--- src/rtl/uart_pkg.sv ---
// Shared definitions for the 8N1 UART receiver: FSM states, frame width and
// the bit-timing helper used to locate the middle of the start bit.
`timescale 1ns/1ps
package uart_pkg;

  localparam int DATA_BITS = 8;

  typedef enum logic [2:0] {
    IDLE       = 3'd0,
    START      = 3'd1,
    DATA       = 3'd2,
    STOP       = 3'd3,
    BREAK_WAIT = 3'd4
  } uart_state_e;

  // Last counter value of the half-bit wait that lands on mid start bit.
  function automatic int half_bit_last(input int clks_per_bit);
    return clks_per_bit / 2 - 1;
  endfunction

endpackage

--- src/rtl/sync_2ff.sv ---
// Generic two-flop synchronizer for a single asynchronous level; the reset
// value is a parameter so an idle-high line does not look active after reset.
`timescale 1ns/1ps
module sync_2ff #(
  parameter logic RESET_VAL = 1'b1
) (
  input  logic clk,
  input  logic rst_n,
  input  logic async_i,
  output logic sync_o
);

  logic meta_q;
  logic sync_q;

  always_ff @(posedge clk or negedge rst_n) begin
    if (!rst_n) begin
      meta_q <= RESET_VAL;
      sync_q <= RESET_VAL;
    end else begin
      meta_q <= async_i;
      sync_q <= meta_q;
    end
  end

  assign sync_o = sync_q;

endmodule

--- src/rtl/uart_rx.sv ---
// 8N1 UART receiver: synchronizes the RX pin, times each bit from the start
// edge and presents every good byte on dataOut with a one-cycle strobe.
`timescale 1ns/1ps
module uart_rx
  import uart_pkg::*;
#(
  parameter int CLKS_PER_BIT = 860
) (
  input  logic              clk,
  input  logic              rst_n,
  input  logic              serialInput,
  output logic [7:0]        dataOut,
  output logic              dataValid,
  output logic              frameError,
  output logic              busy,
  output uart_state_e       state_dbg
);

  localparam int CNT_W = $clog2(CLKS_PER_BIT);
  localparam logic [CNT_W-1:0] HALF_LAST = CNT_W'(half_bit_last(CLKS_PER_BIT));
  localparam logic [CNT_W-1:0] BIT_LAST  = CNT_W'(CLKS_PER_BIT - 1);
  localparam logic [2:0]       IDX_LAST  = 3'(DATA_BITS - 1);

  logic rx_s;

  sync_2ff #(.RESET_VAL(1'b1)) u_sync (
    .clk     (clk),
    .rst_n   (rst_n),
    .async_i (serialInput),
    .sync_o  (rx_s)
  );

  uart_state_e          state_q, state_d;
  logic [CNT_W-1:0]     clk_cnt_q, clk_cnt_d;
  logic [2:0]           bit_idx_q, bit_idx_d;
  logic [DATA_BITS-1:0] shift_q, shift_d;
  logic [7:0]           data_q, data_d;
  logic                 valid_q, valid_d;
  logic                 ferr_q, ferr_d;
  logic                 busy_q, busy_d;

  // dataValid is a pure strobe: there is no ready, the consumer must take
  // dataOut on the cycle dataValid is high (dataOut then holds until the next).
  always_comb begin
    state_d   = state_q;
    clk_cnt_d = clk_cnt_q;
    bit_idx_d = bit_idx_q;
    shift_d   = shift_q;
    data_d    = data_q;
    valid_d   = 1'b0;
    ferr_d    = 1'b0;
    busy_d    = busy_q;

    unique case (state_q)
      IDLE: begin
        if (!rx_s) begin
          state_d   = START;
          clk_cnt_d = '0;
          busy_d    = 1'b1;
        end
      end

      START: begin
        if (clk_cnt_q == HALF_LAST) begin
          if (!rx_s) begin
            state_d   = DATA;
            clk_cnt_d = '0;
            bit_idx_d = '0;
          end else begin
            // Line went back high before mid start bit: a glitch, not a frame.
            state_d = IDLE;
            busy_d  = 1'b0;
          end
        end else begin
          clk_cnt_d = clk_cnt_q + 1'b1;
        end
      end

      DATA: begin
        if (clk_cnt_q == BIT_LAST) begin
          clk_cnt_d          = '0;
          shift_d[bit_idx_q] = rx_s;
          if (bit_idx_q == IDX_LAST) begin
            state_d = STOP;
          end else begin
            bit_idx_d = bit_idx_q + 3'd1;
          end
        end else begin
          clk_cnt_d = clk_cnt_q + 1'b1;
        end
      end

      STOP: begin
        if (clk_cnt_q == BIT_LAST) begin
          clk_cnt_d = '0;
          if (rx_s) begin
            data_d  = shift_q;
            valid_d = 1'b1;
            state_d = IDLE;
            busy_d  = 1'b0;
          end else begin
            ferr_d  = 1'b1;
            state_d = BREAK_WAIT;
          end
        end else begin
          clk_cnt_d = clk_cnt_q + 1'b1;
        end
      end

      BREAK_WAIT: begin
        if (rx_s) begin
          state_d = IDLE;
          busy_d  = 1'b0;
        end
      end

      default: begin
        state_d = IDLE;
        busy_d  = 1'b0;
      end
    endcase
  end

  always_ff @(posedge clk or negedge rst_n) begin
    if (!rst_n) begin
      state_q   <= IDLE;
      clk_cnt_q <= '0;
      bit_idx_q <= '0;
      shift_q   <= '0;
      data_q    <= 8'h00;
      valid_q   <= 1'b0;
      ferr_q    <= 1'b0;
      busy_q    <= 1'b0;
    end else begin
      state_q   <= state_d;
      clk_cnt_q <= clk_cnt_d;
      bit_idx_q <= bit_idx_d;
      shift_q   <= shift_d;
      data_q    <= data_d;
      valid_q   <= valid_d;
      ferr_q    <= ferr_d;
      busy_q    <= busy_d;
    end
  end

  assign dataOut    = data_q;
  assign dataValid  = valid_q;
  assign frameError = ferr_q;
  assign busy       = busy_q;
  assign state_dbg  = state_q;

endmodule

--- config.mk ---
export PLATFORM = ihp-sg13g2
export DESIGN_NAME = uart_rx
export DESIGN_NICKNAME = d
export VERILOG_FILES = /design/src/rtl/uart_pkg.sv /design/src/rtl/sync_2ff.sv /design/src/rtl/uart_rx.sv
export SDC_FILE = /design/constraint.sdc
export NUM_CORES = 1
export LEC_CHECK = 0
export ABC_AREA = 1
export BUFFER_PORTS_ARGS = -buffer_cell sg13g2_buf_2
export CORE_MARGIN = 25
export CORE_UTILIZATION = 64
export CTS_BUF_LIST = sg13g2_buf_16
export CTS_CLUSTER_DIAMETER = 30
export CTS_CLUSTER_SIZE = 5
export DETAILED_ROUTE_END_ITERATION = 12
export GPL_TIMING_DRIVEN = 1
export PLACE_DENSITY = 0.87
export SETUP_SLACK_MARGIN = 0.5
export SYNTH_ARGS = -nofsm -noshare
export SYNTH_HDL_FRONTEND = slang
export SYNTH_SLANG_ARGS = --single-unit
export TNS_END_PERCENT = 1
--- constraint.sdc ---
create_clock -name clk -period 1.82 [get_ports clk]
set_input_delay 0.273 -clock clk [delete_from_list [all_inputs] [get_ports clk]]
set_output_delay 0.273 -clock clk [all_outputs]
set_load 0.02 [all_outputs]
==> impl_results.md, run 1 <==
- Post-route ant nets: 0
- Longest Clk Path Bufs: 2
- Pins over their fanout limit: 0
- Final setup TNS: 0 ns
- Largest net degree at the start of global routing: 9
- Setup Skew: 0.005168 ns
- Slew margin rel.: 88.97%
- DP Area: 3803 sq um
- CTS H-Tree Depth: 3
- Antenna violations before repair: 0
- Sequential cell area fraction in the yosys report: 49.85%
- Syn Inst Count: 255
- Compound-cell area share of the yosys netlist: 5.039%
- Post-route DRC: 0
- Net switching fraction of the power: 24.18%
- Total GRT Usage: 6.126%
- Post-synth top area share: 49.85%
- CTS tree: done
- First-pass GRT wire length: 10800 microns
- Setup ws final: 0.5399 ns
- Area leader, netlist: dfrbpq_1
- Reg clk slew, reported paths: 0.02 ns
- Commonest cells after routing, fill and taps aside: nand2_1 (77), dfrbpq_1 (37), inv_1 (33)
- WL final: 6375 microns
- Multi-input gate area: 1602 sq um
- Worst vdd ir: 4.670 mV
- CP bufs+invs: 1
- Register area: 1813 sq um
- Req. time, crit path: 1.86 ns
- Warnings from Yosys: 1
- Syn-to-layout area delta: 16.87%
- Area of the die: 15720 sq um
- CP peak stage delay: 0.23 ns
- Share of cells above drive strength 1: 12.71%
- Synth Cell Area: 3636 sq um
- Setup crit start kind: register
- GRT Residual Overflow: 0
- Tcrit/Tclk final: 70.33%
- Tap cells: 0
- Final Power: 2.812 mW
- Unrepaired setup endpoints after global routing: true
- Initial drt markers: 186
- Max Slew Vio Count: 0
- CTS sink count: 37
- MaxCap Viol Count: 0
- PwrDens: 661.7 nW/um^2
- Seq pwr share: 46.4%
- Leak: 101.8 nW
- Gate power share: 18.4%
- Fillers: 210
- Setup violators final: 0
- Drt via density: 6.062
- Fin crit period: 1.280 ns
- Hold_buf cts: 0
- Post-synthesis simple-gate area fraction: 35.03%
- Synth Net Count: 258
- CP max FO: 8
- Via count: 1764
- Leading post-synthesis cells by cell area: dfrbpq_1 (50%), nand2_1 (15%), nor2_1 (5.8%)
- Synthesized area per cell: 14.26 sq um
- Io pins: 17
- Post-Place Setup Slack: 0.4319 ns
- Cell Int Power: 2.132 mW
- Switch Pwr: 0.6799 mW
- Crit. End Element: register
- Cell breakdown of the critical path: nand2_1, nor2_1, nand3_1, nor3_2, buf_1, mux2_1
- Mux cell area share after synthesis: 3.992%
- Synthesized flop and latch total: 37
- Critical path type: reg -> reg
- Worst Tran Pin Value: 0.2766 ns
- Largest family of logic cells by synthesized area: simple AND/OR/NAND/NOR gates
- Initial core utilization: 67.61%
- Hpwl dp: 4683 microns
- HP Class: reg -> reg
- Clk Latency, worst-skew pair: 0.16 ns
- Commonest non-fill, non-tap cell in the layout: nand2_1
- Post-synthesis xor/xnor area fraction: 0%
- Number of core rows: 19
- Routed WL per cell: 21.91 microns
- Data arrival time of the critical path: 1.32 ns
- Synth unique cells: 22
- CP max-delay cell: dfrbpq_1
- Vias in the first global route: 1775
- Cell family with most CP delay: simple AND/OR/NAND/NOR gates
- Die height: 125.4 microns
- Inserted Diodes: 0
- Port Buf Inserts: 16
- Clock Power Share: 35.2%
- Drt first pass iters: 5
- Status: finished clean
- Nets: 293
- Root buf cell: buf_16
- Gpl congestion: 0.4789
- Fmax: 781.2 MHz
- Core Region: 5378 sq um
- Cell area after layout: 4249 sq um
- Num CTS Buffers: 9
- Hold Violations, Final: 0
- Die span in x: 125.4 microns
registers in the layout, summed over array words and instances (netlist names):
| name | cells |
|---|---|
| shift_q | 8 |
| bit_idx_q | 3 |
| dataValid | 1 |
| clk_cnt_q | 10 |
| u_sync.sync_o | 1 |
| dataOut | 8 |
| busy | 1 |
| frameError | 1 |
| u_sync.meta_q | 1 |
| state_dbg | 3 |
power by group through the flow:
stage	clock, mW	combinational (mW)	sequential (mW)
after floorplan	0	0.346	1.31
after global placement	0	0.471	1.31
after detailed placement	0	0.484	1.31
after CTS	1.00	0.500	1.30
after global routing	1.04	0.583	1.31
final	0.989	0.518	1.30
cells in the mapped netlist:
cell / count
nor2_2: 2
inv_2: 2
mux2_1: 8
nor3_2: 3
dfrbpq_1: 37
a21oi_1: 5
nand3b_1: 3
inv_1: 30
buf_4: 3
nor3_1: 11
nor2_1: 29
nand2b_1: 1
nand2_2: 3
nand3_1: 13
nor4_1: 2
or2_1: 1
nor2b_2: 1
nor2b_1: 3
nand2_1: 77
a22oi_1: 1
o21ai_1: 14
nand4_1: 6
routing by layer:
metal | GRT usage [%] | vias up | wire, microns
Metal1 | - | 923 | -
Metal2 | 15.97 | 769 | 3189
Metal3 | 9.095 | 72 | 2769
Metal4 | 0.2957 | 0 | 416
Metal5 | 0 | - | 0
worst register-to-register path: cells and delay by family (launching register included):
kind	cells	stage delay, ns
AND/OR/NAND/NOR	4	0.51
flip-flops	1	0.23
buffers and inverters	1	0.22
multiplexers	1	0.21
area by class of cell:
| type | instances | area share [%] |
|---|---|---|
| Sequential cell | 37 | 42.66 |
| Multi-Input combinational cell | 183 | 37.70 |
| Clock buffer | 9 | 9.607 |
| Timing Repair Buffer | 27 | 5.465 |
| Inverter | 32 | 4.184 |
| Clock inverter | 3 | 0.3843 |
cells by family (layout without fill, tap and decap cells):
logic type	after synthesis	after routing
buffers and inverters	35	71
AND/OR/NAND/NOR	155	155
multiplexers	8	8
AO/OA/AOI/OAI	20	20
flip-flops	37	37
worst paths after layout:
| path | start | to | slack (ns) | cells after the start |
|---|---|---|---|---|
| max in group asynchronous | rst_n | clk_cnt_q[5]$_DFFE_PN0P_ | 1.00 | 3 |
| min in group asynchronous | rst_n | bit_idx_q[1]$_DFFE_PN0P_ | 0.34 | 1 |
| min reg2reg | u_sync.meta_q$_DFF_PN1_ | u_sync.sync_o$_DFF_PN1_ | 0.19 | 0 |
| max reg2reg | clk_cnt_q[3]$_DFFE_PN0P_ | dataOut[7]$_DFFE_PN0P_ | 0.54 | 6 |
| min | u_sync.meta_q$_DFF_PN1_ | u_sync.sync_o$_DFF_PN1_ | 0.19 | 0 |
| max | clk_cnt_q[3]$_DFFE_PN0P_ | dataOut[7]$_DFFE_PN0P_ | 0.54 | 6 |
per-stage QoR:
stage | instances | util [%] | hold slack [ns]
6_report | 291 | 79.01 | 0.1940
3_5_place_dp | 277 | 70.72 | 0.1881
4_1_cts | 290 | 78.74 | 0.1939
2_1_floorplan | 255 | - | 0.1836
3_3_place_gp | 277 | 70.72 | 0.1845
5_1_grt | 291 | 79.01 | 0.1964
repair_timing:
item / in CTS / in global routing
setup buffers: 1 / 1
hold endpoints to repair: 0 / 0
gates resized for setup: 0 / 0
pin swaps: 1 / 1
setup endpoints to repair: 7 / 22
Power figures use the tool's default switching activity.
==> run 2: changes to the inputs <==
--- a/config.mk
+++ b/config.mk
@@ -8,13 +8,13 @@
 export ABC_AREA = 1
 export BUFFER_PORTS_ARGS = -buffer_cell sg13g2_buf_2
 export CORE_MARGIN = 25
-export CORE_UTILIZATION = 64
+export CORE_UTILIZATION = 59
 export CTS_BUF_LIST = sg13g2_buf_16
 export CTS_CLUSTER_DIAMETER = 30
 export CTS_CLUSTER_SIZE = 5
 export DETAILED_ROUTE_END_ITERATION = 12
 export GPL_TIMING_DRIVEN = 1
-export PLACE_DENSITY = 0.87
+export PLACE_DENSITY = 0.81
 export SETUP_SLACK_MARGIN = 0.5
 export SYNTH_ARGS = -nofsm -noshare
 export SYNTH_HDL_FRONTEND = slang
==> constraint.sdc (replaced) <==
create_clock -name clk -period 1.3 [get_ports clk]
set_input_delay 0.195 -clock clk [delete_from_list [all_inputs] [get_ports clk]]
set_output_delay 0.195 -clock clk [all_outputs]
set_load 0.02 [all_outputs]
==> run 2 against run 1 <==
Count of clock-buffer cells in the layout stayed put. Cell count grew 10%. Via count is 10% higher. Highest routed layer unchanged.
==> impl_results.md, run 2 (synthesis gave the netlist of run 1 again) <==
- Drt first pass iters: 4 (was 5)
- PwrDens: 889.8 nW/um^2 (was 661.7 nW/um^2)
- WL final: 7085 microns (was 6375 microns)
- Via count: 1947 (was 1764)
- Fmax: 863.8 MHz (was 781.2 MHz)
- Die span in x: 128.5 microns (was 125.4 microns)
- Drt via density: 6.065 (was 6.062)
- Inserted Diodes: 0 (unchanged)
- Slew margin rel.: 90.03% (was 88.97%)
- Leak: 119.4 nW (was 101.8 nW)
- Largest net degree at the start of global routing: 9 (unchanged)
- Number of core rows: 20 (was 19)
- Tap cells: 0 (unchanged)
- CTS tree: done (unchanged)
- Worst Tran Pin Value: 0.2501 ns (was 0.2766 ns)
- CTS sink count: 37 (unchanged)
- Commonest cells after routing, fill and taps aside: nand2_1 (68), buf_1 (32), inv_1 (30) (was nand2_1 (77), dfrbpq_1 (37), inv_1 (33))
- Antenna violations before repair: 0 (unchanged)
- Setup violators final: 0 (unchanged)
- Req. time, crit path: 1.32 ns (was 1.86 ns)
- Status: finished clean (unchanged)
- GRT Residual Overflow: 0 (unchanged)
- Port Buf Inserts: 16 (unchanged)
- Reg clk slew, reported paths: 0.02 ns (about the same)
- Core Region: 5879 sq um (was 5378 sq um)
- Critical path type: reg -> reg (unchanged)
- Top reg by flops: clk_cnt_q (unchanged)
- Unrepaired setup endpoints after global routing: true (unchanged)
- Longest Clk Path Bufs: 2 (unchanged)
- Routed WL per cell: 22.07 microns (was 21.91 microns)
- Post-route DRC: 0 (unchanged)
- Commonest non-fill, non-tap cell in the layout: nand2_1 (unchanged)
- Final setup TNS: 0 ns (unchanged)
- Gpl congestion: 0.4934 (was 0.4789)
- Routed wl Metal3: 3034 microns (was 2769 microns)
- Pins over their fanout limit: 0 (unchanged)
- WL Metal4: 371 microns (was 416 microns)
- MaxCap Viol Count: 0 (unchanged)
- Max Slew Vio Count: 0 (unchanged)
- Setup crit start kind: register (unchanged)
- Fin crit period: 1.158 ns (was 1.280 ns)
- HP Class: in -> reg (was reg -> reg)
- Crit path from: clk_cnt_q[7]$_DFFE_PN0P_ (was clk_cnt_q[3]$_DFFE_PN0P_)
- Worst vdd ir: 14.38 mV (was 4.670 mV)
- Wl on Metal2: 3679 microns (was 3189 microns)
- Initial drt markers: 137 (was 186)
- Vias in the first global route: 1837 (was 1775)
- CP max FO: 6 (was 8)
- Io pins: 17 (unchanged)
- Post-route ant nets: 0 (unchanged)
- Initial core utilization: 61.85% (was 67.61%)
- Crit. End Element: register (unchanged)
- Total GRT Usage: 5.849% (was 6.126%)
- Hpwl dp: 4548 microns (was 4683 microns)
- Syn-to-layout area delta: 26.70% (was 16.87%)
- Clk Latency, worst-skew pair: 0.16 ns (about the same)
- Highest metal used: Metal4 (unchanged)
- Area of the die: 16510 sq um (was 15720 sq um)
- Hold Violations, Final: 0 (unchanged)
- Hold_buf cts: 0 (unchanged)
- Root buf cell: buf_16 (unchanged)
- Setup Skew: 0.003899 ns (was 0.005168 ns)
- Die height: 128.5 microns (was 125.4 microns)
- Share of cells above drive strength 1: 23.68% (was 12.71%)
- Hold path startpoint: serialInput (was u_sync.meta_q$_DFF_PN1_)
- Reg-to-Reg Start: clk_cnt_q[7]$_DFFE_PN0P_ (was clk_cnt_q[3]$_DFFE_PN0P_)
- Max reg flops: 10 (unchanged)
- Data arrival time of the critical path: 1.17 ns (was 1.32 ns)
- Nets: 323 (was 293)
- Tcrit/Tclk final: 89.05% (was 70.33%)
- First-pass GRT wire length: 10630 microns (was 10800 microns)
- CTS H-Tree Depth: 3 (unchanged)
- Hold slack: 0.1426 ns (was 0.1940 ns)
- Num CTS Buffers: 9 (unchanged)
==> run 2: path summary, 6_finish.rpt <==
kind / to / slack [ns] / cells after the start
max: bit_idx_q[0]$_DFFE_PN0P_ / 0.14 / 9
min: u_sync.meta_q$_DFF_PN1_ / 0.14 / 2
max reg2reg: bit_idx_q[0]$_DFFE_PN0P_ / 0.14 / 9
min reg2reg: u_sync.sync_o$_DFF_PN1_ / 0.19 / 0
max in group asynchronous: clk_cnt_q[3]$_DFFE_PN0P_ / 0.71 / 2
min in group asynchronous: busy$_DFFE_PN0P_ / 0.27 / 1
==> run 2: worst max-delay path, cell delays in order, from the launching register on <==
cell,delay (ns)
dfrbpq_2,0.21
buf_2,0.09
nand2_2,0.05
nor2_2,0.06
nand3_1,0.12
nand2_2,0.10
buf_1,0.09
nand3_1,0.08
buf_4,0.11
o21ai_1,0.11
==> run 2: timing repair <==
action,in CTS,in global routing
pin swaps,9,10
endpoints found under the hold margin,0,0
setup buffers,14,12
gates resized for setup,19,21
setup endpoints to repair,35,36
==> run 2: layout make-up <==
| class | count | area, sq um |
|---|---|---|
| sequential | 37 | 1833 |
| clock inverter | 3 | 16.33 |
| fill | 224 | 1272 |
| multi-input combinational | 183 | 1675 |
| timing repair buffer | 57 | 484.4 |
| inverter | 32 | 190.5 |
| clock buffer | 9 | 408.2 |
==> run 2: per-layer routing <==
| metal | up-vias | global-route usage (%) |
|---|---|---|
| Metal1 | 983 | - |
| Metal2 | 885 | 14.82 |
| Metal3 | 79 | 9.207 |
| Metal4 | 0 | 0 |
| Metal5 | - | 0 |
==> run 2: power breakdown <==
part / total (mW) / switching (mW) / internal (mW)
sequential: 1.84 / 0.100 / 1.74
combinational: 0.867 / 0.554 / 0.313
clock: 1.39 / 0.379 / 1.01
total: 4.10 / 1.03 / 3.07
==> run 2: per-stage QoR <==
step           utilization, %  area [sq um]  setup slack (ns)  instances  power, mW
2_1_floorplan               -          3645            0.2516        255      2.318
3_3_place_gp            65.46          3848            0.1041        283      2.495
3_5_place_dp            65.46          3848           0.05547        283      2.510
4_1_cts                 75.65          4447            0.1798        309      3.992
5_1_grt                 78.36          4607           0.06513        321      4.266
6_report                78.36          4607            0.1423        321      4.099
==> run 3: changes to the inputs <==
==> constraint.sdc (replaced) <==
create_clock -name clk -period 1.25 [get_ports clk]
set_input_delay 0.1875 -clock clk [delete_from_list [all_inputs] [get_ports clk]]
set_output_delay 0.1875 -clock clk [all_outputs]
set_load 0.02 [all_outputs]
==> run 3 against run 2 <==
Non-clock buffer count increased by 6. Register-to-register slack lost 0.06 ns. Maximum frequency down 0.68%. Die area did not move. Largest power group unchanged.
==> impl_results.md, run 3 (synthesis gave the netlist of run 1 again) <==
- Status: finished clean (unchanged)
- Routed wl Metal3: 2920 microns (was 3034 microns)
- Vias in the first global route: 1866 (was 1837)
- Nets: 329 (was 323)
- MaxCap Viol Count: 0 (unchanged)
- Register area: 1834 sq um (was 1833 sq um)
- HP Class: in -> reg (unchanged)
- Slew margin rel.: 88.97% (was 90.03%)
- DP Area: 3870 sq um (was 3848 sq um)
- Tap cells: 0 (unchanged)
- Share of cells above drive strength 1: 23.24% (was 23.68%)
- Initial core utilization: 61.85% (unchanged)
- WL Metal4: 526 microns (was 371 microns)
- First-pass GRT wire length: 11870 microns (was 10630 microns)
- Root buf cell: buf_16 (unchanged)
- Hold Violations, Final: 0 (unchanged)
- Antenna violations before repair: 0 (unchanged)
- CTS H-Tree Depth: 3 (unchanged)
- GRT Residual Overflow: 0 (unchanged)
- Setup Skew: 0.001344 ns (was 0.003899 ns)
- Longest Clk Path Bufs: 2 (unchanged)
- Multi-input gate area: 1682 sq um (was 1675 sq um)
- Max reg flops: 10 (unchanged)
- Commonest non-fill, non-tap cell in the layout: nand2_1 (unchanged)
- Max Slew Vio Count: 0 (unchanged)
- Area of the die: 16510 sq um (unchanged)
- Total GRT Usage: 6.603% (was 5.849%)
- Core Region: 5879 sq um (unchanged)
- Drt via density: 6.067 (was 6.065)
- Num CTS Buffers: 9 (unchanged)
- Leak: 114.5 nW (was 119.4 nW)
- Crit path from: clk_cnt_q[7]$_DFFE_PN0P_ (unchanged)
- Setup violators final: 0 (unchanged)
- Worst vdd ir: 12.59 mV (was 14.38 mV)
- Cell area after layout: 4676 sq um (was 4607 sq um)
- Inserted Diodes: 0 (unchanged)
- Die span in x: 128.5 microns (unchanged)
- Hold path startpoint: serialInput (unchanged)
- Reg-to-Reg Start: clk_cnt_q[7]$_DFFE_PN0P_ (unchanged)
- Reg clk slew, reported paths: 0.02 ns (about the same)
- WL final: 7444 microns (was 7085 microns)
- CP peak stage delay: 0.20 ns (was 0.21 ns)
- Gpl congestion: 0.4891 (was 0.4934)
- Routed WL per cell: 22.76 microns (was 22.07 microns)
- Drt first pass iters: 4 (unchanged)
- Wl on Metal2: 3977 microns (was 3679 microns)
- Unrepaired setup endpoints after global routing: true (unchanged)
- Die height: 128.5 microns (unchanged)
- Io pins: 17 (unchanged)
- Critical path type: reg -> reg (unchanged)
- GR Util Metal3: 9.251% (was 9.207%)
- Pins over their fanout limit: 0 (unchanged)
- Commonest cells after routing, fill and taps aside: nand2_1 (71), buf_1 (38), inv_1 (29) (was nand2_1 (68), buf_1 (32), inv_1 (30))
- Post-route ant nets: 0 (unchanged)
- Number of core rows: 20 (unchanged)
- GR peak layer: Metal2 (unchanged)
- Data arrival time of the critical path: 1.20 ns (was 1.17 ns)
- Syn-to-layout area delta: 28.59% (was 26.70%)
- Port Buf Inserts: 16 (unchanged)
- Clk Latency, worst-skew pair: 0.16 ns (about the same)
- Via count: 1984 (was 1947)
- Initial drt markers: 151 (was 137)
- CTS sink count: 37 (unchanged)
- Worst Tran Pin Value: 0.2766 ns (was 0.2501 ns)
- Fillers: 216 (was 224)
- CP max FO: 8 (was 6)
- Crit. End Element: register (unchanged)
- Post-route DRC: 0 (unchanged)
- CP max-delay cell: dfrbpq_2 (unchanged)
- Metal2 Track Usage GR: 17.87% (was 14.82%)
- PwrDens: 920.3 nW/um^2 (was 889.8 nW/um^2)
- Metal4 GRT Util: 0.3459% (was 0%)
- Fmax: 858.0 MHz (was 863.8 MHz)
- CTS tree: done (unchanged)
- Top reg by flops: clk_cnt_q (unchanged)
- Hpwl dp: 4759 microns (was 4548 microns)
- Largest net degree at the start of global routing: 9 (unchanged)
- Final setup TNS: 0 ns (unchanged)
- Tcrit/Tclk final: 93.24% (was 89.05%)
- Cell breakdown of the critical path: inv_4, nand2_1, nor2_1, nand3_1, buf_1, nor3_2, buf_8, mux2_1 (was buf_2, nand2_2, nor2_2, nand3_1, nand2_2, buf_1, nand3_1, buf_4, o21ai_1)
- Setup crit start kind: register (unchanged)
- Req. time, crit path: 1.29 ns (was 1.32 ns)
- Fin crit period: 1.166 ns (was 1.158 ns)
-- run 3: cell count changes in the layout (fill, tap and decap cells not counted) --
cell	before	now
inv_1	30	29
nor2_2	8	5
nor3_2	4	8
buf_1	32	38
nor3_1	10	6
dfrbpq_2	11	12
buf_8	1	3
inv_4	2	1
nand2_2	12	9
dfrbpq_1	26	25
buf_4	2	0
nand2_1	68	71
nor2_1	23	26
inv_2	3	5
-- run 3: metal layers --
layer,part of all wire [%],vias up
Metal4,7.1,3
Metal1,-,991
Metal2,53,895
Metal5,0.27,-
Metal3,39,95
-- run 3: cell type report --
type / count / area share, %
flip-flops and latches: 37 / 39.23
repair buffers: 63 / 11.68
clock inverters: 3 / 0.3492
clock buffers: 9 / 8.731
inverters: 32 / 4.036
multi-input cells: 183 / 35.97
-- run 3: per-stage QoR --
stage	utilization, %	worst slack, ns	total power [mW]	std cells	hold slack, ns
2_1_floorplan	-	0.2016	2.410	255	0.1836
3_3_place_gp	65.83	0.09202	2.602	286	0.1859
3_5_place_dp	65.83	0.06960	2.620	286	0.1860
4_1_cts	77.44	0.1753	4.199	318	0.1235
5_1_grt	79.54	0.02360	4.480	327	0.1214
6_report	79.54	0.08444	4.303	327	0.1344
-- run 3: path summary, 6_finish.rpt --
kind / to / slack, ns / cells past startpoint
min in group asynchronous: shift_q[1]$_DFFE_PN0P_ / 0.27 / 1
worst min-delay path: u_sync.meta_q$_DFF_PN1_ / 0.13 / 2
worst max-delay path: dataOut[5]$_DFFE_PN0P_ / 0.08 / 8
worst min register to register: u_sync.sync_o$_DFF_PN1_ / 0.19 / 0
max in group asynchronous: shift_q[0]$_DFFE_PN0P_ / 0.67 / 2
worst max register to register: dataOut[5]$_DFFE_PN0P_ / 0.08 / 8
-- run 3: worst max-delay path, delay by kind of cell (launching register included) --
family / cells / cell delay, ns
muxes: 1 / 0.16
buffers and inverters: 3 / 0.28
DFF: 1 / 0.20
and+or+nand+nor: 4 / 0.42
-- run 3: repair_timing --
| item | CTS | global route |
|---|---|---|
| pin swaps | 10 | 4 |
| endpoints found under the setup margin | 36 | 36 |
| hold buffers | 0 | 0 |
| setup buffers | 20 | 9 |
| resized for setup | 28 | 11 |
-- run 3: power by group --
part | switching [mW] | internal [mW]
Clock | 0.400 | 1.05
Sequential | 0.0998 | 1.82
Combinational | 0.581 | 0.355
Total | 1.08 | 3.22
